$ cat src/rtl/range_counter.sv
// -----------------------------------------------------------------------------
// range_counter
//
// Parametrised modulo range counter. Counts between MIN and MAX (inclusive)
// in steps of STEP, up or down, with enable, clamped synchronous load, a
// one-cycle wrap pulse and a free-running wrap tally.
//
// Optional feature: define RANGE_COUNTER_BOUNCE_EN to compile in ping-pong
// (bounce) mode and its internal direction register. Without the macro the
// bounce input is ignored and the block always runs in wrap mode using dir.
//
// Parameters:
//   WIDTH  counter width in bits
//   MIN    lower bound (inclusive)
//   MAX    upper bound (inclusive)
//   STEP   increment/decrement magnitude
//   WRAPW  width of the wrap tally
//
// Ports:
//   clock       in   sole clock, rising edge
//   reset       in   synchronous, active-high reset
//   enable      in   advance the counter this cycle
//   dir         in   0 = up, 1 = down (wrap mode only)
//   bounce      in   1 = ping-pong mode (only with RANGE_COUNTER_BOUNCE_EN)
//   load        in   synchronous load request
//   load_value  in   value to load, clamped to [MIN, MAX]
//   counter     out  current count (registered)
//   wrap        out  one-cycle pulse on wrap or reversal (registered)
//   wrap_count  out  wraps since reset, modulo 2^WRAPW (registered)
// -----------------------------------------------------------------------------
module range_counter #(
    parameter int unsigned WIDTH = 7,
    parameter int unsigned MIN   = 7,
    parameter int unsigned MAX   = 77,
    parameter int unsigned STEP  = 1,
    parameter int unsigned WRAPW = 8
) (
    input  logic             clock,
    input  logic             reset,
    input  logic             enable,
    input  logic             dir,
    input  logic             bounce,
    input  logic             load,
    input  logic [WIDTH-1:0] load_value,
    output logic [WIDTH-1:0] counter,
    output logic             wrap,
    output logic [WRAPW-1:0] wrap_count
);

    // One extra bit so MAX + STEP never overflows near 2^WIDTH-1.
    localparam logic [WIDTH:0]   MIN_X  = (WIDTH+1)'(MIN);
    localparam logic [WIDTH:0]   MAX_X  = (WIDTH+1)'(MAX);
    localparam logic [WIDTH:0]   STEP_X = (WIDTH+1)'(STEP);
    localparam logic [WIDTH-1:0] MIN_W  = WIDTH'(MIN);
    localparam logic [WIDTH-1:0] MAX_W  = WIDTH'(MAX);

    if ((MIN >= MAX) ||
        (64'(MAX) > ((64'd1 << WIDTH) - 64'd1)) ||
        (STEP < 32'd1) ||
        (STEP > (MAX - MIN))) begin : g_bad_params
        $fatal(1, "range_counter: illegal WIDTH/MIN/MAX/STEP combination");
    end

    // Wrap-mode step: returns {wrap, next}. Wraps land exactly on the bound.
    function automatic logic [WIDTH:0] wrap_step(input logic [WIDTH:0] cnt_x,
                                                 input logic           down);
        logic [WIDTH:0] sum_x;
        logic [WIDTH:0] res;
        sum_x = cnt_x + STEP_X;
        if (!down) begin
            if (sum_x > MAX_X) begin
                res = {1'b1, MIN_W};
            end else begin
                res = {1'b0, sum_x[WIDTH-1:0]};
            end
        end else begin
            if (cnt_x < (MIN_X + STEP_X)) begin
                res = {1'b1, MAX_W};
            end else begin
                sum_x = cnt_x - STEP_X;
                res   = {1'b0, sum_x[WIDTH-1:0]};
            end
        end
        return res;
    endfunction

    logic [WIDTH-1:0] counter_q, counter_d;
    logic             wrap_q, wrap_d;
    logic [WRAPW-1:0] wrap_count_q, wrap_count_d;
    logic [WIDTH:0]   wrap_res_s;

    assign wrap_res_s = wrap_step({1'b0, counter_q}, dir);

`ifdef RANGE_COUNTER_BOUNCE_EN
    // Landing points after a reversal, clamped to the opposite bound.
    localparam logic [WIDTH:0] BNC_DN_X = ((MAX_X - STEP_X) < MIN_X) ? MIN_X : (MAX_X - STEP_X);
    localparam logic [WIDTH:0] BNC_UP_X = ((MIN_X + STEP_X) > MAX_X) ? MAX_X : (MIN_X + STEP_X);

    // Bounce-mode step: returns {new_down, wrap, next}. Steps saturate at the
    // bounds and reverse only once the bound itself has been shown.
    function automatic logic [WIDTH+1:0] bounce_step(input logic [WIDTH:0] cnt_x,
                                                     input logic           down);
        logic [WIDTH+1:0] res;
        if (!down) begin
            if (cnt_x == MAX_X) begin
                res = {1'b1, 1'b1, BNC_DN_X[WIDTH-1:0]};
            end else if ((cnt_x + STEP_X) > MAX_X) begin
                res = {1'b0, 1'b0, MAX_W};
            end else begin
                res = {1'b0, 1'b0, WIDTH'(cnt_x + STEP_X)};
            end
        end else begin
            if (cnt_x == MIN_X) begin
                res = {1'b0, 1'b1, BNC_UP_X[WIDTH-1:0]};
            end else if (cnt_x < (MIN_X + STEP_X)) begin
                res = {1'b1, 1'b0, MIN_W};
            end else begin
                res = {1'b1, 1'b0, WIDTH'(cnt_x - STEP_X)};
            end
        end
        return res;
    endfunction

    logic             bnc_down_q, bnc_down_d;
    logic [WIDTH+1:0] bnc_res_s;

    assign bnc_res_s = bounce_step({1'b0, counter_q}, bnc_down_q);
`else
    logic unused_bounce_s;
    assign unused_bounce_s = bounce;
`endif

    // Next-state selection: load > enable > hold (reset handled in the flop block).
    always_comb begin
        counter_d    = counter_q;
        wrap_d       = 1'b0;
        wrap_count_d = wrap_count_q;
`ifdef RANGE_COUNTER_BOUNCE_EN
        bnc_down_d   = bnc_down_q;
`endif
        if (load) begin
            if (load_value < MIN_W) begin
                counter_d = MIN_W;
            end else if (load_value > MAX_W) begin
                counter_d = MAX_W;
            end else begin
                counter_d = load_value;
            end
`ifdef RANGE_COUNTER_BOUNCE_EN
            bnc_down_d = 1'b0;
`endif
        end else if (enable) begin
`ifdef RANGE_COUNTER_BOUNCE_EN
            if (bounce) begin
                bnc_down_d = bnc_res_s[WIDTH+1];
                wrap_d     = bnc_res_s[WIDTH];
                counter_d  = bnc_res_s[WIDTH-1:0];
            end else begin
                // Outside bounce mode the direction is parked at up so that
                // entering bounce mode always starts upward.
                bnc_down_d = 1'b0;
                wrap_d     = wrap_res_s[WIDTH];
                counter_d  = wrap_res_s[WIDTH-1:0];
            end
`else
            wrap_d    = wrap_res_s[WIDTH];
            counter_d = wrap_res_s[WIDTH-1:0];
`endif
        end else begin
`ifdef RANGE_COUNTER_BOUNCE_EN
            if (!bounce) begin
                bnc_down_d = 1'b0;
            end else begin
                bnc_down_d = bnc_down_q;
            end
`endif
            counter_d = counter_q;
        end

        if (wrap_d) begin
            wrap_count_d = wrap_count_q + WRAPW'(1);
        end else begin
            wrap_count_d = wrap_count_q;
        end
    end

    // State registers with synchronous reset.
    always_ff @(posedge clock) begin
        if (reset) begin
            counter_q    <= MIN_W;
            wrap_q       <= 1'b0;
            wrap_count_q <= '0;
`ifdef RANGE_COUNTER_BOUNCE_EN
            bnc_down_q   <= 1'b0;
`endif
        end else begin
            counter_q    <= counter_d;
            wrap_q       <= wrap_d;
            wrap_count_q <= wrap_count_d;
`ifdef RANGE_COUNTER_BOUNCE_EN
            bnc_down_q   <= bnc_down_d;
`endif
        end
    end

    assign counter    = counter_q;
    assign wrap       = wrap_q;
    assign wrap_count = wrap_count_q;

endmodule

$ cat config.mk
export PLATFORM = ihp-sg13g2
export DESIGN_NAME = range_counter
export DESIGN_NICKNAME = d
export VERILOG_FILES = /design/src/rtl/range_counter.sv
export SDC_FILE = /design/constraint.sdc
export NUM_CORES = 1
export LEC_CHECK = 0
export BUFFER_PORTS_ARGS = -buffer_cell sg13g2_buf_4
export CAP_MARGIN = 5
export CORE_MARGIN = 17
export CORE_UTILIZATION = 45
export DETAILED_ROUTE_END_ITERATION = 7
export GPL_TIMING_DRIVEN = 0
export MAX_ROUTING_LAYER = Metal4
export PLACE_DENSITY = 0.67
export SLEW_MARGIN = 0
export SYNTH_ARGS = -nofsm -noshare
export SYNTH_HDL_FRONTEND = slang
export SYNTH_SLANG_ARGS = --single-unit
$ cat constraint.sdc
create_clock -name clock -period 1.68 [get_ports clock]
set_input_delay 0.168 -clock clock [delete_from_list [all_inputs] [get_ports clock]]
set_output_delay 0.168 -clock clock [all_outputs]
set_load 0.05 [all_outputs]
==> results of run 1 <==
## how the worst min path moves through the flow
stage	from	endpoint	slack, ps	cells after the start
6_report	reset	counter[0]	190	3
5_1_grt	load_value[6]	counter[6]	200	3
4_1_cts	reset	counter[0]	190	3
3_5_place_dp	wrap_count[3]	wrap_count[3]	350	2
3_3_place_gp	wrap_count[3]	wrap_count[3]	330	2
2_1_floorplan	reset	counter[0]	280	2
## registers in the layout, indices dropped and copies added, names as in the netlist
name,count
counter,7
wrap_count,8
wrap,1
## cell families (layout without fill, tap and decap cells)
family,after synthesis,count (layout)
DFF,16,16
muxes,6,6
AOI/OAI and AO/OA,37,37
buffers and inverters,19,61
other,1,16
xor gates and xnor gates,4,4
and+or+nand+nor,85,85
## power by group through the flow
stage          sequential (W)  combinational, W  clock (W)
2_1_floorplan        0.000567          0.000120          0
3_3_place_gp         0.000545          0.000203          0
3_5_place_dp         0.000541          0.000219          0
4_1_cts              0.000536          0.000220   0.000214
5_1_grt              0.000537          0.000242   0.000231
6_report             0.000535          0.000222   0.000203
## area by class of cell
cell class / count / area, µm²
buffer: 9 / 116
clock buffer: 5 / 72.6
fill: 282 / 1890
inverter: 10 / 54.4
multi-input combinational: 132 / 1340
sequential: 16 / 784
tie: 16 / 116
timing repair buffer: 37 / 457
## cells in the final DEF, fill, tap and decap left out, types with 2 or more instances in the layout
cell,netlist,final
nand4_1,3,3
nand3_1,5,5
nor3_1,15,15
buf_1,3,14
and2_1,2,2
a22oi_1,3,3
buf_8,2,2
nor2b_1,5,5
o21ai_1,14,14
a21o_1,2,2
tiehi,1,16
nand2b_1,2,2
inv_1,10,10
a221oi_1,6,6
mux2_1,6,6
nand2_1,10,10
a21oi_1,12,12
and4_1,2,2
or2_1,6,6
nor4_1,5,5
buf_4,2,33
xor2_1,3,3
or3_1,7,7
buf_2,2,2
dfrbpq_1,16,16
nor2_1,19,19
## critical path, delay by kind of cell, from the launching register on
family	cells	cell delay [ps]
buffers and inverters	4	470
DFF	1	190
and+or+nand+nor	2	360
muxes	1	190
AOI/OAI and AO/OA	1	180
## per-stage QoR
| stage | total power (W) | setup WS (ps) |
|---|---|---|
| floorplan | 0.000687 | 406 |
| global placement | 0.000748 | 437 |
| detailed placement | 0.000760 | 189 |
| CTS | 0.000969 | 181 |
| global route | 0.00101 | 80.5 |
| finish | 0.000961 | 165 |
## per-layer routing
layer / vias to the layer above / global-route usage (%) / wire length, µm
Metal5: - / - / 0
Metal1: 715 / - / -
Metal2: 607 / 16.7 / 2390
Metal4: 0 / 0.220 / 272
Metal3: 55 / 10.8 / 2330
==> results.json, run 1 <==
{
  "seq_area_frac_synth_pct": 34.0,
  "cpMostUsedCell": "buf_1",
  "gp_congestion": 0.620,
  "crit_start": "counter[4]",
  "cts_hold_buf": 0,
  "drv_slew": 0,
  "synthSimpleGateAreaFrac_pct": 34.4,
  "critPathCaptureType": "flip-flop",
  "postCtsSetupBuffers": 0,
  "p_clk_share_pct": 21.2,
  "place_inst": 220,
  "p_seq_share_pct": 55.7,
  "fin_skew_ps": 9.90,
  "dp.final_hpwl_mm": 4.00,
  "vias_per_cell": 6.12,
  "grt-ovfl-total": 0,
  "synth_flop_cell": "dfrbpq_1",
  "reg2reg_slack_ps": 160,
  "clk_pin_slew_ps": 40,
  "start_util_pct": 47.6,
  "first_iter_violations": 118,
  "syn_to_final_growth_pct": 27.7,
  "ir_drop_mv": 3.78,
  "path_cells": "buf_8 > buf_1 > nor4_2 > a22oi_1 > buf_4 > buf_1 > nor3_1 > mux2_1",
  "io_buffer_count": 26,
  "drc": 0,
  "r2r_start": "counter[4]",
  "crit_required_ps": 1750,
  "tns_ps": 0,
  "layout.nets": 240,
  "ys_ff_latch": 16,
  "fin_util_pct": 60.8,
  "fin_crit_ps": 1520,
  "synth_cells": 168,
  "setup_viol": 0,
  "reg2reg_depth": 8,
  "whs_ps": 193,
  "worst_pin_slew_ps": 291,
  "netSwitchingFraction_pct": 24.3,
  "wire_per_inst_um": 22.2,
  "finalCritPeriodShare_pct": 90.2,
  "synth_area_um2": 2300,
  "routed_wl_mm": 4.99,
  "yosys.area_share.xor_xnor_pct": 2.52,
  "synth_area_leader_cell": "dfrbpq_1",
  "io_pins": 29,
  "ys_types": 31,
  "holdCritPathClass": "in -> reg",
  "dieWidth_um": 106,
  "hold_violations": 0,
  "vias": 1377,
  "cts_tree": "done",
  "synth_top_area_share_pct": 34.0,
  "crit_type": "reg -> reg",
  "drv_cap": 0,
  "status": "finished, final reports clean",
  "coreArea_um2": 4830,
  "power_switching_w": 0.000234,
  "final_area_um2": 2940,
  "fmax_mhz": 660,
  "grt_use_total_pct": 9.37,
  "antenna-diode-count": 0,
  "nWellTaps": 0,
  "p_leak_nw": 132,
  "ys_top_cells_by_count": "nor2_1, dfrbpq_1, nor3_1, o21ai_1, a21oi_1",
  "cp.arrival_ps": 1580,
  "rsz0062_at_grt": "false",
  "yosysMostFrequentCell": "nor2_1",
  "first_pass_iters": 4,
  "pwr-share-comb_pct": 23.1,
  "endpoint": "wrap_count[4]",
  "r2r-end": "wrap_count[4]",
  "path_max_fanout": 8,
  "numCtsBuffers": 5,
  "grt_pass1_wl_mm": 8.19,
  "crit_path_start_kind": "flip-flop",
  "postCtsResizedCells": 0,
  "cts_root_buffer": "buf_4",
  "powerDensity_nw_per_um2": 327,
  "drive_above_1_share_pct": 17.3,
  "insertion_delay_ps": 190,
  "critPathMaxStageDelay_ps": 220,
  "clockBufferDepth": 2,
  "synth-compound-area-share_pct": 16.5,
  "die_area_um2": 11100,
  "place_area_um2": 2870,
  "drv_fanout": 0,
  "cp_slowest_cell": "nor4_2",
  "synth_comb_area_leader": "simple AND/OR/NAND/NOR gates",
  "die_h_um": 106,
  "yosysWarnings": 1,
  "antenna_found_initial": 0,
  "numClockSinks": 16,
  "grt_pass1_vias": 1409,
  "rows": 18,
  "intPower_w": 0.000727,
  "grt_max_degree": 9,
  "synthMuxAreaShare_pct": 4.73,
  "fin_cells": 225,
  "antenna_left": 0,
  "h-tree-depth": 2,
  "synth_area_leaders": "dfrbpq_1, nor2_1, nor3_1",
  "syn_area_per_cell_um2": 13.7,
  "slew_headroom_pct": 88.4
}
Power figures use the tool's default switching activity.
==> inputs of run 2 (changes only) <==
--- a/config.mk
+++ b/config.mk
@@ -13,6 +13,7 @@
 export GPL_TIMING_DRIVEN = 0
 export MAX_ROUTING_LAYER = Metal4
 export PLACE_DENSITY = 0.67
+export RECOVER_POWER = 50
 export SLEW_MARGIN = 0
 export SYNTH_ARGS = -nofsm -noshare
 export SYNTH_HDL_FRONTEND = slang
==> constraint.sdc (replaced) <==
create_clock -name clock -period 1.5 [get_ports clock]
set_input_delay 0.15 -clock clock [delete_from_list [all_inputs] [get_ports clock]]
set_output_delay 0.15 -clock clock [all_outputs]
set_load 0.05 [all_outputs]
==> results.json, run 2 (synthesis results as in run 1) <==
{
  "tns_ps": 0,
  "finalCritPeriodShare_pct": 93.4,
  "p_seq_share_pct": 55.7,
  "rows": 18,
  "intPower_w": 0.000810,
  "h-tree-depth": 2,
  "worst_pin_slew_ps": 279,
  "dieWidth_um": 106,
  "first_pass_iters": 4,
  "r2r-end": "wrap_count[4]",
  "largest_reg_flops": 8,
  "io_buffer_count": 26,
  "r2r_start": "counter[2]",
  "antenna_found_initial": 0,
  "power_switching_w": 0.000265,
  "whs_path_depth": 3,
  "fill_cells": 294,
  "hold_start": "reset",
  "multi_input_area_um2": 1340,
  "gp_congestion": 0.620,
  "drive_above_1_share_pct": 11.8,
  "status": "finished, final reports clean",
  "coreArea_um2": 4830,
  "metal4WireLength_um": 208,
  "layout_commonest_cell": "buf_1",
  "ir_drop_mv": 4.26,
  "crit_path_start_kind": "flip-flop",
  "cts_hold_buf": 0,
  "place_ws_ps": 8.69,
  "critPathCaptureType": "flip-flop",
  "start_util_pct": 47.6,
  "grt_max_degree": 9,
  "path_delay_family": "buffers and inverters",
  "seq_area_um2": 784,
  "grt_pass1_vias": 1409,
  "place_area_um2": 2870,
  "numClockSinks": 16,
  "holdCritPathClass": "in -> reg",
  "wire_per_inst_um": 22.0,
  "drt-metal2-wl_mm": 2.49,
  "die_h_um": 106,
  "vias_per_cell": 6.00,
  "drv_slew": 0,
  "pwr-share-comb_pct": 22.8,
  "path_buf_inv": 3,
  "cpMostUsedCell": "buf_1",
  "cts_root_buffer": "buf_4",
  "crit_type": "reg -> reg",
  "die_area_um2": 11100,
  "antenna_left": 0,
  "cts_tree": "done",
  "first_iter_violations": 129,
  "reg2reg_depth": 8,
  "reg2reg_slack_ps": 100,
  "path_max_fanout": 8,
  "fin_crit_ps": 1400,
  "critPathMaxStageDelay_ps": 200,
  "slew_headroom_pct": 88.9,
  "wl_metal3_mm": 2.33,
  "clockBufferDepth": 2,
  "fin_skew_ps": 10.1,
  "grt_pass1_wl_mm": 8.19,
  "p_leak_nw": 133,
  "path_cells": "buf_1 > and2_1 > a21o_1 > a22oi_1 > buf_4 > buf_1 > nor3_1 > mux2_1",
  "routed_wl_mm": 5.03,
  "grt_use_total_pct": 9.37,
  "hold_violations": 0,
  "fin_cells": 228,
  "whs_endpoint": "counter[0]",
  "crit_required_ps": 1570,
  "numCtsBuffers": 5,
  "nWellTaps": 0,
  "cp_slowest_cell": "dfrbpq_1",
  "antenna-diode-count": 0,
  "dp.final_hpwl_mm": 4.00,
  "p_clk_share_pct": 21.4,
  "vias": 1368,
  "syn_to_final_growth_pct": 24.2,
  "drc": 0,
  "setup_viol": 0,
  "fmax_mhz": 714,
  "fin_util_pct": 59.2,
  "rsz0062_at_grt": "false",
  "powerDensity_nw_per_um2": 376,
  "final_area_um2": 2860,
  "cp.arrival_ps": 1470,
  "place_inst": 220,
  "netSwitchingFraction_pct": 24.7,
  "clk_pin_slew_ps": 40,
  "drv_cap": 0,
  "layout.nets": 243,
  "io_pins": 29,
  "mostFrequentLayoutCells": "buf_1, nor2_1, buf_4",
  "grt-ovfl-total": 0,
  "drv_fanout": 0,
  "insertion_delay_ps": 190,
  "setup_slack_ps": 98.6
}
[run 2: cell types whose count changed in the layout (fill, tap and decap cells not counted)]
cell   change
buf_4     -15
buf_2      +3
buf_1     +15
[run 2: worst register-to-register path: cells and delay by family, from the launching register on]
| family | cells | stage delay, ps |
|---|---|---|
| AOI/OAI and AO/OA | 2 | 210 |
| buffers and inverters | 3 | 410 |
| DFF | 1 | 200 |
| muxes | 1 | 190 |
| and+or+nand+nor | 2 | 270 |
[run 2: power by group through the flow]
stage	logic, W	clock network (W)	registers (W)
2_1_floorplan	0.000134	0	0.000635
3_3_place_gp	0.000227	0	0.000610
3_5_place_dp	0.000245	0	0.000606
4_1_cts	0.000246	0.000240	0.000600
5_1_grt	0.000268	0.000259	0.000600
6_report	0.000245	0.000230	0.000599
[run 2: cell type report]
type | count | area share, %
Multi-Input combinational cell | 132 | 46.9
Clock buffer | 5 | 2.54
Sequential cell | 16 | 27.4
Timing Repair Buffer | 40 | 13.1
Tie cell | 16 | 4.06
Inverter | 10 | 1.90
Buffer | 9 | 4.06
[run 2: per-stage QoR]
stage / hold WS [ps] / power (W)
floorplan: 265 / 0.000769
global placement: 331 / 0.000838
detailed placement: 351 / 0.000851
CTS: 171 / 0.00109
global route: 185 / 0.00113
finish: 174 / 0.00107
[run 2: timing repair]
action	4_1_cts	5_1_grt
gates resized for setup	0	3
setup buffers	0	3
endpoints found under the setup margin	0	4
[run 2: routing by layer]
metal | GRT usage, % | vias up | share of wire [%]
Metal3 | 10.8 | 43 | 46
Metal2 | 16.7 | 607 | 50
Metal5 | - | - | 0
Metal1 | - | 718 | -
Metal4 | 0.220 | 0 | 4.1
[run 2: worst max-delay path by stage]
stage / from / endpoint / depth (start not counted)
3_3_place_gp: enable / wrap_count[7] / 5
6_report: counter[2] / wrap_count[4] / 8
4_1_cts: counter[4] / wrap_count[4] / 8
5_1_grt: counter[2] / wrap_count[4] / 8
3_5_place_dp: counter[4] / wrap_count[4] / 8
2_1_floorplan: counter[5] / wrap_count[4] / 7
==> inputs of run 3 (changes only) <==
--- a/config.mk
+++ b/config.mk
@@ -12,7 +12,7 @@
 export DETAILED_ROUTE_END_ITERATION = 7
 export GPL_TIMING_DRIVEN = 0
 export MAX_ROUTING_LAYER = Metal4
-export PLACE_DENSITY = 0.67
+export PLACE_DENSITY = 0.7
 export RECOVER_POWER = 50
 export SLEW_MARGIN = 0
 export SYNTH_ARGS = -nofsm -noshare
==> constraint.sdc (replaced) <==
create_clock -name clock -period 1.17 [get_ports clock]
set_input_delay 0.117 -clock clock [delete_from_list [all_inputs] [get_ports clock]]
set_output_delay 0.117 -clock clock [all_outputs]
set_load 0.05 [all_outputs]
==> results.json, run 3 (synthesis results as in run 1) <==
{
  "antenna_found_initial": 0,
  "hold_violations": 0,
  "die_h_um": 106,
  "rsz0062_at_grt": "true",
  "netSwitchingFraction_pct": 25.7,
  "rows": 18,
  "clockBufferDepth": 2,
  "status": "complete, but fails checks",
  "place_ws_ps": -278,
  "crit_type": "reg -> reg",
  "first_pass_iters": 4,
  "r2r_start": "counter[6]",
  "drv_cap": 0,
  "cpMostUsedCell": "buf_8",
  "path_buf_inv": 3,
  "first_iter_violations": 135,
  "path_delay_family": "simple AND/OR/NAND/NOR gates",
  "vias": 1549,
  "cts_root_buffer": "buf_4",
  "fmax_mhz": 815,
  "numClockSinks": 16,
  "slew_headroom_pct": 91.0,
  "p_seq_share_pct": 51.0,
  "r2r-end": "wrap_count[4]",
  "whs_endpoint": "counter[0]",
  "clk_pin_slew_ps": 40,
  "critPathMaxStageDelay_ps": 200,
  "setup_slack_ps": -56.9,
  "place_area_um2": 2900,
  "fill_cells": 212,
  "insertion_delay_ps": 190,
  "powerDensity_nw_per_um2": 450,
  "wl_metal3_mm": 2.44,
  "critPathCaptureType": "flip-flop",
  "drc": 0,
  "grt-ovfl-total": 0,
  "p_clk_share_pct": 21.5,
  "die_area_um2": 11100,
  "reg2reg_slack_ps": -60,
  "pwr-share-comb_pct": 27.5,
  "wire_per_inst_um": 23.3,
  "cp.arrival_ps": 1300,
  "io_buffer_count": 26,
  "dp.final_hpwl_mm": 3.92,
  "dieWidth_um": 106,
  "crit_path_start_kind": "flip-flop",
  "antenna_left": 0,
  "cts_hold_buf": 0,
  "gp_congestion": 0.633,
  "cts_tree": "done",
  "drive_above_1_share_pct": 26.5,
  "drv_fanout": 0,
  "setup_viol": 8,
  "p_leak_nw": 120,
  "vias_per_cell": 6.12,
  "coreArea_um2": 4830,
  "path_cells": "buf_8 > nor4_2 > a22oi_1 > buf_4 > buf_8 > nor3_2 > mux2_1",
  "syn_to_final_growth_pct": 47.4,
  "whs_path_depth": 3,
  "metal4WireLength_um": 575,
  "nWellTaps": 0,
  "io_pins": 29,
  "finalCritPeriodShare_pct": 105,
  "routed_wl_mm": 5.89,
  "violations": "setup timing",
  "grt_pass1_wl_mm": 8.67,
  "hold_start": "reset",
  "worst_pin_slew_ps": 225,
  "crit_required_ps": 1240,
  "layout_commonest_cell": "buf_1",
  "final_area_um2": 3390,
  "ir_drop_mv": 5.65,
  "drt-metal2-wl_mm": 2.88,
  "mostFrequentLayoutCells": "buf_1, buf_4, nor2_1, tiehi, o21ai_1",
  "grt_pass1_vias": 1422,
  "fin_crit_ps": 1230,
  "layout.nets": 266,
  "holdCritPathClass": "in -> reg",
  "power_switching_w": 0.000392,
  "grt_max_degree": 9,
  "cp_slowest_cell": "dfrbpq_2",
  "start_util_pct": 47.6,
  "drv_slew": 0,
  "reg2reg_depth": 7,
  "intPower_w": 0.00114,
  "h-tree-depth": 2,
  "whs_ps": 124,
  "path_max_fanout": 8,
  "numCtsBuffers": 5,
  "largest_reg_flops": 8,
  "grt_use_total_pct": 9.85,
  "antenna-diode-count": 0,
  "fin_skew_ps": 6.24
}
## run 3: cell count changes in the layout (fill, tap and decap cells not counted), moves of 3 or more
cell      delta
a21oi_1      -3
a21oi_2      +3
buf_1        +7
buf_2        -4
buf_4       +14
buf_8        +7
dfrbpq_1     -7
dfrbpq_2     +7
nor2_1       -3
nor2_2       +3
nor4_1       -4
nor4_2       +4
## run 3: cell type report
class / instances / area, µm² / share of cell area (%)
Sequential cell: 16 / 797 / 23.5
Inverter: 10 / 54.4 / 1.60
Buffer: 7 / 107 / 3.16
Multi-Input combinational cell: 132 / 1430 / 42.2
Timing Repair Buffer: 65 / 798 / 23.5
Tie cell: 16 / 116 / 3.42
Clock buffer: 7 / 87.1 / 2.57
## run 3: how the worst max path moves through the flow
stage | depth (start not counted) | slack, ps | to | from
finish | 7 | -60 | wrap_count[4] | counter[6]
global route | 6 | -110 | wrap_count[5] | counter[5]
CTS | 8 | 3 | wrap_count[4] | counter[3]
detailed placement | 9 | -280 | wrap_count[4] | counter[4]
global placement | 5 | -60 | wrap_count[7] | enable
floorplan | 3 | 4 | wrap_count[7] | wrap_count[0]
## run 3: metal layers
metal / track usage, % / share of wire [%] / vias to the layer above
Metal1: - / - / 766
Metal2: 18.3 / 49 / 695
Metal3: 10.8 / 41 / 88
Metal4: 0.0882 / 9.8 / 0
Metal5: - / 0 / -
## run 3: worst reg2reg max path: stages, from the launching register on
cell and delay, ps:
dfrbpq_2 200, buf_8 80, nor4_2 200, a22oi_1 160, buf_4 120, buf_8 80
nor3_2 90, mux2_1 170
## run 3: through the flow
| stage | utilization, % | setup TNS (ps) | total power, W | cells |
|---|---|---|---|---|
| 5_1_grt | 70.2 | -813 | 0.00159 | 253 |
| 6_report | 70.2 | -225 | 0.00153 | 253 |
| 3_3_place_gp | 58.3 | -64.0 | 0.00108 | 209 |
| 2_1_floorplan | - | 0 | 0.000995 | 183 |
| 4_1_cts | 66.0 | 0 | 0.00148 | 237 |
| 3_5_place_dp | 59.9 | -1890 | 0.00110 | 220 |
## run 3: power groups by stage
stage | combinational, W | clock (W) | sequential (W)
3_3_place_gp | 0.000296 | 0 | 0.000789
6_report | 0.000420 | 0.000329 | 0.000779
5_1_grt | 0.000450 | 0.000361 | 0.000781
4_1_cts | 0.000368 | 0.000332 | 0.000777
3_5_place_dp | 0.000317 | 0 | 0.000783
2_1_floorplan | 0.000174 | 0 | 0.000821
## run 3: timing repair
| item | in CTS | in global routing |
|---|---|---|
| setup buffers | 12 | 16 |
| setup endpoints to repair | 12 | 14 |
| pin swaps | 11 | 23 |
| resized for setup | 24 | 13 |
